File: config.mk
export PLATFORM = ihp-sg13g2
export DESIGN_NAME = mux_scan_ctrl_flat
export DESIGN_NICKNAME = d
export VERILOG_FILES = /design/src/rtl/mux_scan_ctrl_if.sv /design/src/rtl/mux_scan_ctrl.sv /design/src/flat_wrapper.sv
export SDC_FILE = /design/constraint.sdc
export NUM_CORES = 1
export LEC_CHECK = 0
export ABC_AREA = 1
export BUFFER_PORTS_ARGS = -buffer_cell sg13g2_buf_4
export CAP_MARGIN = 40
export CORE_AREA = 20 20 83 86
export CTS_BUF_LIST = sg13g2_buf_2
export DETAILED_ROUTE_END_ITERATION = 7
export DIE_AREA = 0 0 103 106
export GPL_TIMING_DRIVEN = 0
export PLACE_DENSITY = 0.63
export SLEW_MARGIN = 25
export SYNTH_ARGS = -nofsm -noshare
export SYNTH_HDL_FRONTEND = slang
export SYNTH_SLANG_ARGS = --single-unit
File: constraint.sdc
create_clock -name clk -period 1.56 [get_ports clk]
set_clock_uncertainty 0.05 [all_clocks]
set_input_delay 0.312 -clock clk [delete_from_list [all_inputs] [get_ports clk]]
set_output_delay 0.312 -clock clk [all_outputs]
set_load 0.01 [all_outputs]
File: src/rtl/mux_scan_ctrl_if.sv
// Handshake and data bundle between the scan controller and its driver/mux side.
// The master side issues start/ch_mask and returns the mux output; the slave side is the controller.
interface mux_scan_ctrl_if;
    logic       start;
    logic [3:0] ch_mask;
    logic       mux_y;
    logic [1:0] sel;
    logic       busy;
    logic       done;
    logic [3:0] result;

    modport master (
        output start,
        output ch_mask,
        output mux_y,
        input  sel,
        input  busy,
        input  done,
        input  result
    );

    modport slave (
        input  start,
        input  ch_mask,
        input  mux_y,
        output sel,
        output busy,
        output done,
        output result
    );
endinterface

File: src/rtl/mux_scan_ctrl.sv
// Scans the enabled channels of a 4:1 mux in ascending order, holding each for DWELL cycles
// and sampling the mux output at the end of every dwell into a 4-bit result word.
module mux_scan_ctrl #(
    parameter int unsigned DWELL = 2
) (
    input  logic            clk,
    input  logic            rst,
    mux_scan_ctrl_if.slave  bus
);

    localparam int unsigned CNT_W = (DWELL > 1) ? $clog2(DWELL) : 1;
    localparam logic [CNT_W-1:0] CNT_LAST = CNT_W'(DWELL - 1);

    typedef enum logic [1:0] {
        ST_IDLE  = 2'd0,
        ST_DWELL = 2'd1,
        ST_DONE  = 2'd2
    } state_t;

    // Returns {found, index} of the lowest set bit.
    function automatic logic [2:0] lowest_set(input logic [3:0] bits);
        logic [2:0] r;
        r = 3'b000;
        for (int i = 3; i >= 0; i--) begin
            r = bits[i] ? {1'b1, 2'(i)} : r;
        end
        return r;
    endfunction

    state_t           state_r;
    state_t           state_s;
    logic [3:0]       mask_r;
    logic [3:0]       mask_s;
    logic [1:0]       ch_r;
    logic [1:0]       ch_s;
    logic [CNT_W-1:0] cnt_r;
    logic [CNT_W-1:0] cnt_s;
    logic [3:0]       result_r;
    logic [3:0]       result_s;
    logic [1:0]       sel_r;
    logic [1:0]       sel_s;
    logic             busy_r;
    logic             busy_s;
    logic             done_r;
    logic             done_s;

    logic [2:0]       first_s;
    logic [2:0]       higher_s;
    logic             last_s;

    // Only channels strictly above the current one are candidates, so a scan never wraps.
    assign first_s  = lowest_set(bus.ch_mask);
    assign higher_s = lowest_set(mask_r & (4'b1110 << ch_r));
    assign last_s   = (cnt_r == CNT_LAST);

    // State register plus the registered outputs derived from the next state.
    always_ff @(posedge clk) begin
        if (rst) begin
            state_r <= ST_IDLE;
            sel_r   <= 2'd0;
            busy_r  <= 1'b0;
            done_r  <= 1'b0;
        end else begin
            state_r <= state_s;
            sel_r   <= sel_s;
            busy_r  <= busy_s;
            done_r  <= done_s;
        end
    end

    // Next-state logic.
    always_comb begin
        state_s = state_r;
        case (state_r)
            ST_IDLE: begin
                if (bus.start) begin
                    state_s = first_s[2] ? ST_DWELL : ST_DONE;
                end else begin
                    state_s = ST_IDLE;
                end
            end
            ST_DWELL: begin
                if (last_s && !higher_s[2]) begin
                    state_s = ST_DONE;
                end else begin
                    state_s = ST_DWELL;
                end
            end
            ST_DONE: begin
                state_s = ST_IDLE;
            end
            default: begin
                state_s = ST_IDLE;
            end
        endcase
    end

    // Datapath next values: mask capture, channel stepping, dwell count and sampling.
    always_comb begin
        mask_s   = mask_r;
        ch_s     = ch_r;
        cnt_s    = cnt_r;
        result_s = result_r;
        case (state_r)
            ST_IDLE: begin
                if (bus.start) begin
                    result_s = 4'b0000;
                    mask_s   = bus.ch_mask;
                    ch_s     = first_s[1:0];
                    cnt_s    = {CNT_W{1'b0}};
                end else begin
                    cnt_s    = cnt_r;
                end
            end
            ST_DWELL: begin
                if (last_s) begin
                    result_s[ch_r] = bus.mux_y;
                    cnt_s          = {CNT_W{1'b0}};
                    ch_s           = higher_s[2] ? higher_s[1:0] : ch_r;
                end else begin
                    cnt_s          = cnt_r + CNT_W'(1);
                end
            end
            default: begin
                cnt_s = cnt_r;
            end
        endcase
    end

    // Output values for the next cycle, computed from the next state.
    always_comb begin
        busy_s = 1'b0;
        done_s = 1'b0;
        sel_s  = 2'd0;
        if (state_s == ST_DWELL) begin
            busy_s = 1'b1;
            sel_s  = ch_s;
        end else begin
            busy_s = 1'b0;
            sel_s  = 2'd0;
        end
        if (state_s == ST_DONE) begin
            done_s = 1'b1;
        end else begin
            done_s = 1'b0;
        end
    end

    // Datapath registers.
    always_ff @(posedge clk) begin
        if (rst) begin
            mask_r   <= 4'b0000;
            ch_r     <= 2'd0;
            cnt_r    <= {CNT_W{1'b0}};
            result_r <= 4'b0000;
        end else begin
            mask_r   <= mask_s;
            ch_r     <= ch_s;
            cnt_r    <= cnt_s;
            result_r <= result_s;
        end
    end

    assign bus.sel    = sel_r;
    assign bus.busy   = busy_r;
    assign bus.done   = done_r;
    assign bus.result = result_r;

endmodule

File: src/flat_wrapper.sv
// flat-port wrapper written by rule: the top's interface ports become plain ports
module mux_scan_ctrl_flat 
#(
    parameter int unsigned DWELL = 2
)
  (clk, rst, bus_start, bus_ch_mask, bus_mux_y, bus_sel, bus_busy, bus_done, bus_result);
  mux_scan_ctrl_if bus_i ();
  input  logic clk;
  input  logic rst;
  input wire logic [$bits(bus_i.start)-1:0] bus_start;
  input wire logic [$bits(bus_i.ch_mask)-1:0] bus_ch_mask;
  input wire logic [$bits(bus_i.mux_y)-1:0] bus_mux_y;
  output wire logic [$bits(bus_i.sel)-1:0] bus_sel;
  output wire logic [$bits(bus_i.busy)-1:0] bus_busy;
  output wire logic [$bits(bus_i.done)-1:0] bus_done;
  output wire logic [$bits(bus_i.result)-1:0] bus_result;
  assign bus_i.start = bus_start;
  assign bus_i.ch_mask = bus_ch_mask;
  assign bus_i.mux_y = bus_mux_y;
  assign bus_sel = bus_i.sel;
  assign bus_busy = bus_i.busy;
  assign bus_done = bus_i.done;
  assign bus_result = bus_i.result;
  mux_scan_ctrl #(.DWELL(DWELL)) u_core (.clk(clk), .rst(rst), .bus(bus_i));
endmodule
==> summary.md, run 1 <==
| Metric | Value |
|---|---|
| Grt ovf | `0` |
| Starting DRT DRC Count | `50` |
| Arrival time worst endpoint | `1.18 ns` |
| Pleak | `135 nW` |
| Worst r2r path cells | `9` |
| Status | `completed` |
| CTS Sinks | `14` |
| YS warnings | `1` |
| Vias per std cell | `4.94` |
| RSZ-0062 raised after global routing | `no` |
| Critical Path End Type | `flip-flop` |
| Initial antenna violation count | `0` |
| Worst r2r src | `u_core.bus.done` |
| DR WL/cell | `16.9 microns` |
| Worst-margin pin slew | `0.265 ns` |
| Root Driver | `buf_2` |
| Total GRT Usage | `3.22%` |
| CP peak stage delay | `0.24 ns` |
| Worst hold start | `rst` |
| Mapped Avg Cell Area | `13.6 sq um` |
| Worst setup margin | `0.398 ns` |
| CTS Buf Count | `3` |
| H-tree depth | `1` |
| Die H | `106 microns` |
| Final period utilization | `74.5%` |
| Post-CTS Setup Inserts | `0` |
| CTS tree | `built` |
| Fin nets | `142` |
| GRT busiest layer | `Metal2` |
| Number of port buffers | `14` |
| Final min period | `1.16 ns` |
| Crit Reg-Reg Endpoint | `u_core.bus.sel[0]` |
| Metal2 wire length | `1180 microns` |
| Io pins | `16` |
| WHS Endpoint | `u_core.bus.result[3]` |
| Routed WL | `2230 microns` |
| Largest net degree at the start of global routing | `9` |
| Max-cap violations | `0` |
| First-pass GRT wire length | `3860 microns` |
| Fraction of layout cells with a size suffix above 1 | `17.4%` |
| Max-fanout violation count | `0` |
| Most common cell after layout, fill and taps aside | `nand2_1` |
| Final Util | `45.0%` |
| Pre-CTS setup slack | `0.261 ns` |
| Hold WC Path Type | `in2reg` |
| Peak supply drop | `0.00201 V` |
| Full die area | `10900 sq um` |
| Critical Path Start Type | `flip-flop` |
| WP data required | `1.57 ns` |
| Synth Cell Area | `1360 sq um` |
| Grt Metal2 use | `8.14%` |
| Relative slew slack | `89.5%` |
| Hold path cells | `2` |
| Final GP Congestion | `0.504` |
| HPWL after DPL | `1890 microns` |
| Residual DRC | `0` |
| Most frequent cells in the layout | `nand2_1 (23), inv_1 (14), buf_4 (14), dfrbpq_1 (14), tiehi (14)` |
| Core Rows | `16` |
| Seq/Total Area, Yosys | `50.5%` |
| Initial Util | `36.0%` |
| Area Overhead vs Synth | `25.0%` |
| Number of setup violations in the final report | `0` |
| TNS Setup | `0 ns` |
| Clock latency on the worst-skew pair | `0.17 ns` |
| WS Path Type | `reg2reg` |
| Metal3 WL | `1000 microns` |
| Die Span X | `103 microns` |
| Clk buf depth | `2` |
| Cells after synthesis | `100` |
| Pre-antenna DRT Iters | `4` |
| Reg2reg setup slack | `0.40 ns` |
| Total chip power | `0.000693 W` |
| Yosys cell types | `18` |
| Clk slew on worst S/H paths | `0.07 ns` |
| Fillcell total | `242` |
| Critical-path top delay cell | `nand3_1` |
| TAP cells | `0` |
| Fmax | `0.860 GHz` |
| CP cell instances | `inv_2 -> nand3_1 -> inv_4 -> buf_1 -> nor2_1 -> nand2_1 -> nand2_1 -> nor2_2 -> nor2_1` |
| Metal3 GRT Util | `5.17%` |
| Hold Vio Cnt, Final | `0` |
| Via Count | `652` |
| Vias in the first global route | `687` |
| GR Util Metal4 | `0%` |
| CORE AREA | `3770 sq um` |
| Antenna Cells | `0` |
| Cts hold-fix bufs | `0` |
| Post-CTS Resized | `0` |
| Seq cells post-synth | `14` |
| Worst Path Max Fanout | `8` |
| Buf/Inv on CP | `3` |
| Slew Viols, Final | `0` |
| Cell family with the largest share of critical-path delay | `simple AND/OR/NAND/NOR gates` |
| Metal4 wire len | `49 microns` |
| P per Cell Area | `408 nW/um^2` |
| Antenna-violating nets left | `0` |
## worst register-to-register path: cells and delay by family, from the launching register on
kind / cells / stage delay, ns
buffers and inverters: 3 / 0.26
AND/OR/NAND/NOR: 6 / 0.53
flip-flops: 1 / 0.22
## Yosys cell counts
cell,number,area (sq um)
nand2_1,23,167
dfrbpq_1,14,686
inv_1,14,76.2
a21oi_1,13,118
nor2_1,10,72.6
o21ai_1,8,72.6
nand3_1,5,45.4
inv_2,2,14.5
nor2_2,2,21.8
buf_1,1,7.26
inv_4,1,10.9
nand2_2,1,10.9
nand2b_1,1,9.07
nand4_1,1,10.9
nor2b_1,1,9.07
nor3_1,1,9.07
nor4_1,1,10.9
tiehi,1,7.26
## layer usage
| metal | share of wire, % | vias to the layer above |
|---|---|---|
| Metal2 | 53 | 266 |
| Metal3 | 45 | 7 |
| Metal1 | - | 379 |
| Metal5 | 0 | - |
| Metal4 | 2.2 | 0 |
## sequential cells by signal, summed over array words and instances (netlist names)
register           cells
u_core.ch_r            2
u_core.bus.result      4
u_core.bus.sel         2
u_core.bus.done        1
u_core.cnt_r           1
u_core.state_r         1
u_core.mask_r          3
## report_power, final
| part | total (W) | internal, W | switching, W |
|---|---|---|---|
| Sequential | 0.000509 | 0.000501 | 0.00000784 |
| Clock | 0.000103 | 0.0000387 | 0.0000643 |
| Combinational | 0.0000805 | 0.0000317 | 0.0000487 |
| Total | 0.000693 | 0.000572 | 0.000121 |
## how the worst max path moves through the flow
| stage | slack [ns] | from | end | depth (start not counted) |
|---|---|---|---|---|
| 4_1_cts | 0.39 | u_core.bus.done | u_core.bus.sel[0] | 9 |
| 6_report | 0.40 | u_core.bus.done | u_core.bus.sel[0] | 9 |
| 2_1_floorplan | 0.60 | bus_start | u_core.bus.sel[0] | 7 |
| 5_1_grt | 0.27 | u_core.bus.done | u_core.bus.sel[0] | 8 |
| 3_3_place_gp | 0.39 | bus_start | u_core.bus.sel[0] | 8 |
| 3_5_place_dp | 0.26 | bus_start | u_core.bus.sel[0] | 9 |
## metrics by stage
stage / area [sq um] / hold WS [ns] / cells
global route: 1700 / 0.204 / 132
detailed placement: 1670 / 0.240 / 129
CTS: 1700 / 0.210 / 132
floorplan: 1450 / 0.219 / 113
finish: 1700 / 0.218 / 132
global placement: 1660 / 0.243 / 127
## cells by family after synthesis
logic type	Yosys count	synth area share [%]
and+or+nand+nor	46	27.0
AOI/OAI and AO/OA	21	14.0
buffers and inverters	18	8.01
DFF	14	50.5
other	1	0.534
## layout make-up
| cell class | instances | area (sq um) | share of cell area [%] |
|---|---|---|---|
| inverter | 17 | 102 | 5.98 |
| tie | 14 | 102 | 5.98 |
| timing repair buffer | 16 | 218 | 12.8 |
| clock buffer | 3 | 27.2 | 1.60 |
| sequential | 14 | 686 | 40.4 |
| buffer | 1 | 7.26 | 0.427 |
| multi-input combinational | 67 | 557 | 32.8 |
Note: power is estimated with default switching activity, not from simulation.
==> run 2, diff against run 1 <==
Clock period 1.56 ns to 1.1 ns, I/O delays scaled along.
==> run 2 against run 1 <==
- global-route usage is essentially flat
- sequential cell count did not move
- clock power up 42%
- core utilization increased by 1.1 points
- clock-buffer cell count stayed put
- final cell count is 1.5% higher
- non-clock buffer count increased by 2
- power is 43% higher
- sequential share of layout area shrank 0.97 points
==> summary.md, run 2 (synthesized netlist as in run 1, its figures left out) <==
| Metric | Value |
|---|---|
| Core Rows | `16 (unchanged)` |
| Pre-antenna DRT Iters | `4 (unchanged)` |
| Critical Path End Type | `flip-flop` |
| Clock share of power | `14.7% (-0.2 points)` |
| Routed WL | `2320 microns (+4.0%)` |
| Max-fanout violation count | `0 (unchanged)` |
| Max-cap violations | `0 (unchanged)` |
| Vias in the first global route | `689 (+0.29%)` |
| Logic pwr share | `12.4% (+0.8 points)` |
| Worst-margin pin slew | `0.167 ns (-0.0972 ns)` |
| Placed insts | `129 (unchanged)` |
| Most common cell after layout, fill and taps aside | `nand2_1` |
| First-pass GRT wire length | `3890 microns (+0.75%)` |
| Worst r2r src | `u_core.bus.done` |
| Metal3 WL | `1030 microns (+2.9%)` |
| Pre-CTS setup slack | `-0.107 ns (-0.368 ns)` |
| Metal4 wire len | `49 microns (unchanged)` |
| CTS tree | `built` |
| Residual DRC | `0 (unchanged)` |
| Total GRT Usage | `3.26% (+0.039 points)` |
| Fin nets | `144 (+1.4%)` |
| Initial Util | `36.0% (unchanged)` |
| Io pins | `16 (unchanged)` |
| Full die area | `10900 sq um (unchanged)` |
| Root Driver | `buf_2` |
| CTS Sinks | `14 (unchanged)` |
| Fillcell total | `238 (-1.7%)` |
| Number of port buffers | `14 (unchanged)` |
| Arrival time worst endpoint | `0.99 ns (-0.19 ns)` |
| Die Span X | `103 microns (unchanged)` |
| Switch share | `17.7% (+0.25 points)` |
| Initial antenna violation count | `0 (unchanged)` |
| Grt ovf | `0 (unchanged)` |
| Peak supply drop | `0.00290 V (+45%)` |
| P per Cell Area | `570 nW/um^2 (+40%)` |
| Number of setup violations in the final report | `0 (unchanged)` |
| Slew Viols, Final | `0 (unchanged)` |
| Status | `completed` |
| Die H | `106 microns (unchanged)` |
| WS Path Type | `reg2reg` |
| Worst setup margin | `0.103 ns (-0.295 ns)` |
| Clk buf depth | `2 (unchanged)` |
| Final period utilization | `90.7% (+16 points)` |
| Worst hold start | `rst` |
| HPWL after DPL | `1890 microns (unchanged)` |
| Final GP Congestion | `0.504 (unchanged)` |
| WP data required | `1.10 ns (-0.47 ns)` |
| Antenna-violating nets left | `0 (unchanged)` |
| Non-Filler Instances | `134 (+1.5%)` |
| CTS Buf Count | `3 (unchanged)` |
| RSZ-0062 raised after global routing | `no` |
| CORE AREA | `3770 sq um (unchanged)` |
| Post-route cell area | `1740 sq um (+2.5%)` |
| Via Count | `663 (+1.7%)` |
| Critical Path Start Type | `flip-flop` |
| Largest net degree at the start of global routing | `9 (unchanged)` |
| Most frequent cells in the layout | `nand2_1 (21), buf_4 (15), inv_1 (14), dfrbpq_1 (14), tiehi (14)` |
| DR WL/cell | `17.3 microns (+2.4%)` |
| H-tree depth | `1 (unchanged)` |
| Fmax | `1.00 GHz (+17%)` |
| Hold Vio Cnt, Final | `0 (unchanged)` |
| Placement Cell Area | `1670 sq um (unchanged)` |
| Total chip power | `0.000992 W (+43%)` |
| Seq pwr share | `72.8% (-0.7 points)` |
| Area Overhead vs Synth | `28.0%` |
| Hold WC Path Type | `in2reg` |
| CP startpoint | `u_core.bus.done` |
| Cts hold-fix bufs | `0 (unchanged)` |
| Metal2 wire length | `1240 microns (+5.0%)` |
| Clk slew on worst S/H paths | `0.07 ns (about the same)` |
| Relative slew slack | `93.3% (+3.9 points)` |
| Clock latency on the worst-skew pair | `0.17 ns (about the same)` |
| Setup crit end | `u_core.bus.result[2]` |
| Crit Reg-Reg Endpoint | `u_core.bus.result[2]` |
| Internal | `0.000816 W (+43%)` |
| TAP cells | `0 (unchanged)` |
| Switch Pwr | `0.000176 W (+45%)` |
| Worst Path Max Fanout | `4 (-4)` |
| Fraction of layout cells with a size suffix above 1 | `20.9% (+3.5 points)` |
| Starting DRT DRC Count | `52 (+4.0%)` |
| Final min period | `0.997 ns (-0.165 ns)` |
| Antenna Cells | `0 (unchanged)` |
| Pleak | `133 nW (-1.2%)` |
| Reg2reg setup slack | `0.10 ns (-0.29 ns)` |
| Max reg flops | `4 (unchanged)` |
| Vias per std cell | `4.95 (+0.17%)` |
| Worst r2r path cells | `8 (-1)` |
## run 2: cell count changes in the layout (fill, tap and decap cells not counted), sizes merged
cell	before	now
buf	20	22
## run 2: cell type report
| class | count | area, sq um | share of cell area, % |
|---|---|---|---|
| plain buffers | 1 | 7.26 | 0.417 |
| clock buffers | 3 | 27.2 | 1.56 |
| inverters | 17 | 102 | 5.84 |
| multi-input cells | 67 | 575 | 33.1 |
| flip-flops and latches | 14 | 686 | 39.4 |
| tie cells | 14 | 102 | 5.84 |
| repair buffers | 18 | 241 | 13.9 |
## run 2: worst min path at each step
stage	endpoint	slack [ns]	depth (start not counted)
2_1_floorplan	u_core.mask_r[2]	0.22	2
3_3_place_gp	u_core.bus.result[0]	0.24	2
3_5_place_dp	u_core.bus.result[3]	0.24	2
4_1_cts	u_core.bus.result[3]	0.12	2
5_1_grt	u_core.bus.result[3]	0.11	2
6_report	u_core.bus.result[3]	0.13	2
## run 2: routing by layer
layer,up-vias,global-route usage [%],part of all wire [%]
Metal2,273,8.18,53
Metal5,-,0,0
Metal1,383,-,-
Metal3,7,5.27,44
Metal4,0,0,2.1
## run 2: worst max-delay path, cell delays in order, from the launching register on
cell	delay, ns
dfrbpq_1	0.23
inv_2	0.05
nand3_1	0.04
buf_4	0.10
buf_1	0.13
nand2_2	0.10
o21ai_1	0.06
nand2_1	0.06
a21oi_1	0.06
## run 2: per-stage QoR
stage,hold slack [ns],TNS (ns),util (%)
finish,0.126,0,46.1
global route,0.112,0,46.1
CTS,0.118,0,45.6
detailed placement,0.240,-0.312,44.3
global placement,0.243,0,43.9
floorplan,0.219,0,-
## run 2: power groups by stage
stage                     Sequential [W]  Combinational (W)  Clock (W)
final                           0.000723           0.000123   0.000146
after global routing            0.000722           0.000142   0.000171
after CTS                       0.000721           0.000120   0.000159
after detailed placement        0.000737           0.000114          0
after global placement          0.000736           0.000110          0
after floorplan                 0.000735          0.0000722          0
## run 2: timing repair
item                       in CTS  in global routing
hold endpoints to repair        0                  0
setup endpoints to repair       4                  8
setup buffers                   2                  0
pin swaps                       1                  0
resized for setup               0                  4
==> run 3, diff against run 2 <==
Settings changed: CORE_AREA 20 20 83 86 to 35 35 98 101, DIE_AREA 0 0 103 106 to 0 0 133 136.
==> run 3 against run 2 <==
- worst setup slack about the same
- clock power rose by 5%
- register-to-register slack is essentially flat
- sequential share of layout area grew 0.23 points
- power increased by 0.93%
- sequential power barely moved
- worst hold slack improved by 0.0080 ns
- highest routed layer unchanged
- non-clock buffer count unchanged
- combinational power is essentially flat
- first-iteration DRC count is 77% lower
==> summary.md, run 3 (synthesized netlist as in run 1, its figures left out) <==
| Metric | Value |
|---|---|
| Io pins | `16 (unchanged)` |
| Relative slew slack | `93.4% (about the same)` |
| Buf/Inv on CP | `3 (unchanged)` |
| Grt ovf | `0 (unchanged)` |
| Hold WC Path Type | `in2reg` |
| Total GRT Usage | `2.09% (-1.2 points)` |
| Worst r2r src | `u_core.bus.done` |
| Reg2reg setup slack | `0.10 ns (about the same)` |
| Most frequent cells in the layout | `nand2_1 (22), buf_4 (16), inv_1 (14), tiehi (14)` |
| Largest net degree at the start of global routing | `9 (unchanged)` |
| Most common cell after layout, fill and taps aside | `nand2_1` |
| Initial antenna violation count | `0 (unchanged)` |
| Vias in the first global route | `711 (+3.2%)` |
| Final GP Congestion | `0.491 (-2.6%)` |
| Setup crit end | `u_core.bus.result[1]` |
| Fmax | `1.00 GHz (about the same)` |
| Max-fanout violation count | `0 (unchanged)` |
| P per Cell Area | `577 nW/um^2 (+1.2%)` |
| Root Driver | `buf_2` |
| Critical-path top delay cell | `dfrbpq_1` |
| Crit Reg-Reg Endpoint | `u_core.bus.result[1]` |
| Pre-antenna DRT Iters | `4 (unchanged)` |
| Routed WL | `2650 microns (+14%)` |
| CTS tree | `built` |
| Worst hold slack | `0.134 ns (+0.00805 ns)` |
| Arrival time worst endpoint | `0.99 ns (about the same)` |
| CP peak stage delay | `0.23 ns (about the same)` |
| Initial Util | `35.7% (-0.27 points)` |
| CP cell instances | `inv_2 -> nand3_1 -> buf_4 -> buf_4 -> nand2_1 -> o21ai_1 -> nand2_1 -> a21oi_1` |
| WP data required | `1.10 ns (about the same)` |
| CP startpoint | `u_core.bus.done` |
| Pre-CTS setup slack | `-0.111 ns (-0.00331 ns)` |
| Crit path depth | `8 (unchanged)` |
| Residual DRC | `0 (unchanged)` |
| Starting DRT DRC Count | `12 (-77%)` |
| DR WL/cell | `19.8 microns (+14%)` |
| Clock latency on the worst-skew pair | `0.17 ns (about the same)` |
| Clk slew on worst S/H paths | `0.08 ns (about the same)` |
| TAP cells | `0 (unchanged)` |
| Vias per std cell | `5.13 (+3.8%)` |
| HPWL after DPL | `2230 microns (+17%)` |
| Hold Vio Cnt, Final | `0 (unchanged)` |
| Via Count | `688 (+3.8%)` |
| Die H | `136 microns (+28%)` |
| Clk buf depth | `2 (unchanged)` |
| Critical Path Start Type | `flip-flop` |
| RSZ-0062 raised after global routing | `no` |
| Cell family with the largest share of critical-path delay | `buffers and inverters` |
| Number of port buffers | `14 (unchanged)` |
| Fraction of layout cells with a size suffix above 1 | `20.9% (unchanged)` |
| CTS Buf Count | `3 (unchanged)` |
| Final min period | `0.997 ns (+0.0000150 ns)` |
| Full die area | `18100 sq um (+66%)` |
| Pleak | `136 nW (+2.4%)` |
| Worst-margin pin slew | `0.166 ns (-0.00139 ns)` |
| Area Overhead vs Synth | `27.6%` |
| Fin nets | `144 (unchanged)` |
| Status | `completed` |
| WS Path Type | `reg2reg` |
| First-pass GRT wire length | `4100 microns (+5.3%)` |
| Worst Path Max Fanout | `4 (unchanged)` |
| Antenna Cells | `0 (unchanged)` |
| Max reg flops | `4 (unchanged)` |
| Antenna-violating nets left | `0 (unchanged)` |
| Cts hold-fix bufs | `0 (unchanged)` |
| Max-cap violations | `0 (unchanged)` |
| Worst setup margin | `0.103 ns (-0.0000150 ns)` |
| Core Rows | `16 (unchanged)` |
| Final period utilization | `90.7% (about the same)` |
| H-tree depth | `1 (unchanged)` |
| Number of setup violations in the final report | `0 (unchanged)` |
| Slew Viols, Final | `0 (unchanged)` |
| CTS Sinks | `14 (unchanged)` |
| Peak supply drop | `0.00275 V (-5.2%)` |
| Worst r2r path cells | `8 (unchanged)` |
| CORE AREA | `3800 sq um (+0.77%)` |
| Critical Path End Type | `flip-flop` |
| Die Span X | `133 microns (+29%)` |
run 3: worst min-delay path by stage:
stage,from,endpoint,slack [ns],cells after the start
after floorplan,u_core.mask_r[2],u_core.mask_r[2],0.22,2
after global placement,u_core.bus.result[0],u_core.bus.result[0],0.24,2
after detailed placement,u_core.bus.result[0],u_core.bus.result[0],0.25,2
after CTS,rst,u_core.bus.result[3],0.12,2
after global routing,rst,u_core.bus.result[3],0.12,2
final,rst,u_core.bus.result[3],0.13,2
run 3: per-layer routing:
metal / wire (microns) / global-route usage [%] / vias up / part of all wire [%]
Metal5: 0 / 0 / - / 0
Metal4: 74 / 0 / 0 / 2.8
Metal1: - / - / 383 / -
Metal2: 1350 / 5.02 / 293 / 51
Metal3: 1230 / 3.50 / 12 / 46
run 3: final cells by class:
type                            instances  area (sq um)
Timing Repair Buffer                   18           249
Tie cell                               14           102
Buffer                                  1          7.26
Clock buffer                            3          27.2
Fill cell                             237          2070
Multi-Input combinational cell         67           561
Inverter                               17           102
Sequential cell                        14           688
run 3: timing repair:
action,CTS,global route
pin swaps,1,0
endpoints found under the setup margin,4,4
hold endpoints to repair,0,0
setup buffers,2,0
resized for setup,0,3
run 3: worst register-to-register path: stages, from the launching register on:
cell	delay (ns)
dfrbpq_1	0.23
inv_2	0.05
nand3_1	0.04
buf_4	0.10
buf_4	0.10
nand2_1	0.11
o21ai_1	0.07
nand2_1	0.06
a21oi_1	0.07
run 3: through the flow:
stage          cells  total power (W)  setup TNS [ns]  utilization (%)  area (sq um)
2_1_floorplan    113         0.000808               0                -          1450
3_3_place_gp     127         0.000848               0             43.6          1660
3_5_place_dp     129         0.000853          -0.375             43.9          1670
4_1_cts          134          0.00101               0             45.4          1730
5_1_grt          134          0.00104               0             45.6          1730
6_report         134          0.00100               0             45.6          1730
run 3: power breakdown:
group,total [W],switching (W),internal [W]
logic,0.000125,0.0000731,0.0000518
clock network,0.000153,0.0000978,0.0000550
registers,0.000724,0.0000123,0.000711
total,0.00100,0.000183,0.000818
